===== config.mk =====
export PLATFORM = ihp-sg13g2
export DESIGN_NAME = shft_sub_div
export DESIGN_NICKNAME = d
export VERILOG_FILES = /design/src/rtl/shft_sub_div_pkg.sv /design/src/rtl/shft_sub_div_step.sv /design/src/rtl/shft_sub_div.sv
export SDC_FILE = /design/constraint.sdc
export NUM_CORES = 1
export LEC_CHECK = 0
export BUFFER_PORTS_ARGS = -buffer_cell sg13g2_buf_2
export CAP_MARGIN = 20
export CORE_MARGIN = 22
export CORE_UTILIZATION = 55
export DETAILED_ROUTE_END_ITERATION = 7
export PLACE_DENSITY_LB_ADDON = 0.2
export SETUP_SLACK_MARGIN = 0.5
export SLEW_MARGIN = 10
export SYNTH_ARGS = -nofsm -noshare
export SYNTH_HDL_FRONTEND = slang
export SYNTH_HIERARCHICAL = 1
export SYNTH_SLANG_ARGS = --single-unit
export TNS_END_PERCENT = 50

===== constraint.sdc =====
create_clock -name clk -period 2.05 [get_ports clk]
set_input_delay 0.1025 -clock clk [delete_from_list [all_inputs] [get_ports clk]]
set_output_delay 0.1025 -clock clk [all_outputs]
set_load 0.01 [all_outputs]

===== src/rtl/shft_sub_div_pkg.sv =====
// shft_sub_div_pkg: arithmetic constants shared by the sequential multiplier and divider.
package shft_sub_div_pkg;
    localparam int ARITH_W = 8;
    // done is a level: high when idle/result valid, low while iterating
    localparam logic DONE_IDLE = 1'b1;
    localparam logic DONE_BUSY = 1'b0;
endpackage


===== src/rtl/shft_sub_div_step.sv =====
// shft_sub_div_step: one restoring-division step (shift in a dividend bit, trial subtract).
module shft_sub_div_step #(
    parameter int W = 8
) (
    input  logic [W-1:0] r,
    input  logic         din,
    input  logic [W-1:0] dvs,
    output logic [W-1:0] r_nxt,
    output logic         q_bit
);
    logic [W:0] t;

    always_comb begin
        t     = {r, din};
        q_bit = t >= {1'b0, dvs};
        r_nxt = q_bit ? W'(t - {1'b0, dvs}) : t[W-1:0];
    end
endmodule


===== src/rtl/shft_sub_div.sv =====
// shft_sub_div: sequential restoring divider, one quotient bit per clock, MSB first.
module shft_sub_div
    import shft_sub_div_pkg::*;
#(
    parameter int W = ARITH_W
) (
    input  logic         clk,
    input  logic         rst,
    input  logic [W-1:0] a,
    input  logic [W-1:0] b,
    input  logic         start,
    output logic [W-1:0] q,
    output logic [W-1:0] r,
    output logic         done,
    output logic         dbz
);
    localparam int CW = $clog2(W + 1);

    logic [CW-1:0] cnt;
    logic [W-1:0]  dvd, dvs, r_nxt;
    logic          q_bit;

    shft_sub_div_step #(.W(W)) u_step (
        .r     (r),
        .din   (dvd[W-1]),
        .dvs   (dvs),
        .r_nxt (r_nxt),
        .q_bit (q_bit)
    );

    assign done = (cnt == CW'(W)) ? DONE_IDLE : DONE_BUSY;

    // The dividend shifts left so its next bit is always at the MSB; q fills from the LSB.
    always_ff @(posedge clk or negedge rst) begin
        if (!rst) begin
            cnt <= CW'(W);
            dvd <= '0;
            dvs <= '0;
            q   <= '0;
            r   <= '0;
            dbz <= 1'b0;
        end else if (start) begin
            cnt <= '0;
            dvd <= a;
            dvs <= b;
            q   <= '0;
            r   <= '0;
            dbz <= (b == '0);
        end else if (cnt != CW'(W)) begin
            cnt <= cnt + CW'(1);
            dvd <= {dvd[W-2:0], 1'b0};
            q   <= {q[W-2:0], q_bit};
            r   <= r_nxt;
        end
    end
endmodule


==> impl_metrics.json <==
{
  "place.gp.congestion": 0.5284,
  "cts.sinks": 37,
  "rows": 21,
  "cts_tree": "done",
  "start_util": 0.5686,
  "placed_area_um2": 4017,
  "min_from": "a[0]",
  "max_cap_viol_count": 0,
  "htree_levels": 3,
  "wl_um": 6800,
  "cp_common_cell": "o21ai_1",
  "peakVddDrop_mv": 4.591,
  "track_usage": 0.06034,
  "period_share": 0.7306,
  "setup_viol": 0,
  "r2r_start": "dvd[7]",
  "syn-num-nets": 230,
  "p_leak_uw": 0.1577,
  "stdcell_area_um2": 4284,
  "route.detailed.drc": 0,
  "power_per_cell_area_nw_per_um2": 360.5,
  "setup_ws_ns": 0.5522,
  "nFillCells": 323,
  "grt-ovfl-total": 0,
  "crit_path_end_kind": "flip-flop",
  "syn2layout_area_growth_pct": 17.00,
  "place_ws_ns": 0.4823,
  "viasPerCell": 6.107,
  "core_um2": 6439,
  "ioPinCount": 37,
  "drt-initial-drc-count": 85,
  "fmax_ghz": 0.6677,
  "ys_ff_latch": 37,
  "port_buffers": 36,
  "worstSetupStartpoint": "dvd[7]",
  "yosysUniqueCellTypes": 29,
  "numCtsBuffers": 9,
  "yosysSeqAreaShare": 0.4950,
  "crit_chain": "nand2b_1 > o21ai_1 > a22oi_1 > buf_1 > nand2_2 > mux2_1 > o21ai_1 > xnor2_1 > nand2_1 > a21oi_1",
  "drt-pass1-iter-count": 4,
  "worst_ep_required_time_ns": 2.15,
  "clkPwrFrac": 0.216,
  "layout_min_cycle_time_ns": 1.498,
  "die_area_um2": 15770,
  "start_kind": "flip-flop",
  "wl_per_cell_um": 24.29,
  "swShare": 0.1806,
  "crit_family": "compound AO/OA/AOI/OAI gates",
  "hold_viol": 0,
  "critPathMaxStageDelay_ns": 0.20,
  "die_w_um": 125.6,
  "die_h_um": 125.6,
  "worstSetupPathType": "flip-flop to flip-flop",
  "pwr-share-comb": 0.111,
  "ant_nets": 0,
  "via_count": 1710,
  "cts.path.max_buffers": 2,
  "worstHoldPathType": "input pin to flip-flop",
  "clkTransAtPathRegs_ns": 0.04,
  "drive_gt1_frac": 0.2250,
  "nNetsFinal": 298,
  "syn_area_per_cell_um2": 17.35,
  "cp_num_buf_inv": 1,
  "arrival_ns": 1.60,
  "finalClockSkew_ns": 0.003302,
  "status": "finished, final reports clean",
  "critPathSlowestCell": "dfrbpq_2",
  "rsz0062_at_grt": "yes",
  "switchingPower_uw": 278.9,
  "tapCellCount": 0,
  "grt_start_max_net_pins": 9,
  "worst-slew-pin-transition_ns": 0.2744,
  "syn_inst": 211,
  "cp_max_fo": 4,
  "report.final.slew_viol_count": 0,
  "grt_first_pass_wirelength_um": 10380,
  "syn_area_um2": 3661,
  "slew_headroom": 0.8906,
  "cts_root_buf": "buf_4",
  "drv_fanout": 0,
  "p_int_uw": 1265,
  "finalSetupTns_ns": 0,
  "grt_antenna_before_repair": 0,
  "seq_power_share": 0.673,
  "grt_pass1_vias": 1684,
  "clkLatencyLatePin_ns": 0.23,
  "ys_warn_count": 4,
  "hpwlAfterDp_um": 5039,
  "n_antenna_cell": 0
}
## final timing paths
| path | end | cells after the start | slack (ns) |
|---|---|---|---|
| max | r[6] | 10 | 0.55 |
| min | dvd[0] | 3 | 0.04 |
| max reg2reg | r[6] | 10 | 0.55 |
| min reg2reg | dvd[0] | 2 | 0.30 |
| max in group asynchronous | dvs[1] | 4 | 1.36 |
| min in group asynchronous | cnt[3] | 1 | 0.06 |
## registers in the layout (all words and copies together) (netlist names)
name,cells
cnt,4
dvd,8
q,8
dbz,1
r,8
dvs,8
## worst min-delay path: stages
cell and delay (ns):
buf_2 0.06, nand2_1 0.04, o21ai_1 0.04
## through the flow
| step | power, µW | hold WS [ns] | utilization | instances |
|---|---|---|---|---|
| finish | 1544 | 0.03942 | 0.6653 | 280 |
| global route | 1599 | 0.01760 | 0.6653 | 280 |
| CTS | 1534 | 0.03363 | 0.6506 | 272 |
| detailed placement | 1204 | 0.2715 | 0.6238 | 257 |
| global placement | 1202 | 0.2685 | 0.6238 | 257 |
| floorplan | 1151 | 0.1995 | - | 211 |
## cells in the mapped netlist, drive strengths merged
cell    count  area share
dfrbpq     37        0.50
and3        2      0.0069
nor2b       5       0.013
nor4        3       0.012
or3         1      0.0035
inv        13       0.020
nand3b      1      0.0035
o21ai       7       0.017
nand3       4      0.0099
nor3        7       0.017
or4         2      0.0084
buf         9       0.030
nand2b      6       0.015
a221oi      4       0.016
xnor2      12       0.048
a22oi       1      0.0030
a21oi      22       0.056
nand2      44       0.087
xor2        3       0.012
nor2        4      0.0079
mux2       24        0.12
## repair_timing
action,4_1_cts,5_1_grt
setup buffers,3,8
setup endpoints to repair,4,8
pin swaps,1,8
hold buffers,0,0
gates resized for setup,0,11
hold endpoints to repair,0,0
## layer usage
layer / up-vias / routed length (µm) / GRT usage
Metal3: 69 / 2830 / 0.08903
Metal4: 0 / 328 / 0
Metal2: 762 / 3641 / 0.1613
Metal5: - / 0 / 0
Metal1: 879 / - / -
## area by class of cell
type / count / area (µm²) / area share
sequential: 37 / 1820 / 0.4248
clock buffer: 9 / 130.6 / 0.03050
inverter: 13 / 74.39 / 0.01737
clock inverter: 3 / 16.33 / 0.003812
timing repair buffer: 66 / 547.9 / 0.1279
multi-input combinational: 152 / 1695 / 0.3956
## power by group through the flow
stage                     sequential (µW)  combinational (µW)  clock, µW
after detailed placement             1050                 156          0
after global routing                 1040                 188        369
after CTS                            1040                 158        339
final                                1040                 172        333
after global placement               1050                 154          0
after floorplan                      1040                 108          0
## cells by family (layout without fill, tap and decap cells)
| family | Yosys count | after routing | share of synthesized area |
|---|---|---|---|
| xor+xnor | 15 | 15 | 0.05947 |
| simple gates | 79 | 79 | 0.1848 |
| mux | 24 | 24 | 0.1189 |
| buf+inv | 22 | 91 | 0.04955 |
| flops | 37 | 37 | 0.4950 |
| compound gates | 34 | 34 | 0.09216 |
## placed cells by master, fill, tap and decap left out
cell type	instances
xnor2_1	12
nor2b_1	3
nor2b_2	2
a21oi_1	18
dfrbpq_1	33
nand2_2	2
inv_2	2
nand2_1	42
buf_2	38
nand3b_1	1
a221oi_1	4
inv_1	14
nor4_1	2
a21oi_2	4
and3_1	2
nor2_1	4
buf_1	28
or3_1	1
or4_2	1
nand2b_1	6
buf_4	9
xor2_1	3
o21ai_1	7
nand3_1	4
dfrbpq_2	4
or4_1	1
nor4_2	1
a22oi_1	1
mux2_1	24
nor3_1	7
No activity file was read; power rests on OpenSTA's default activity.
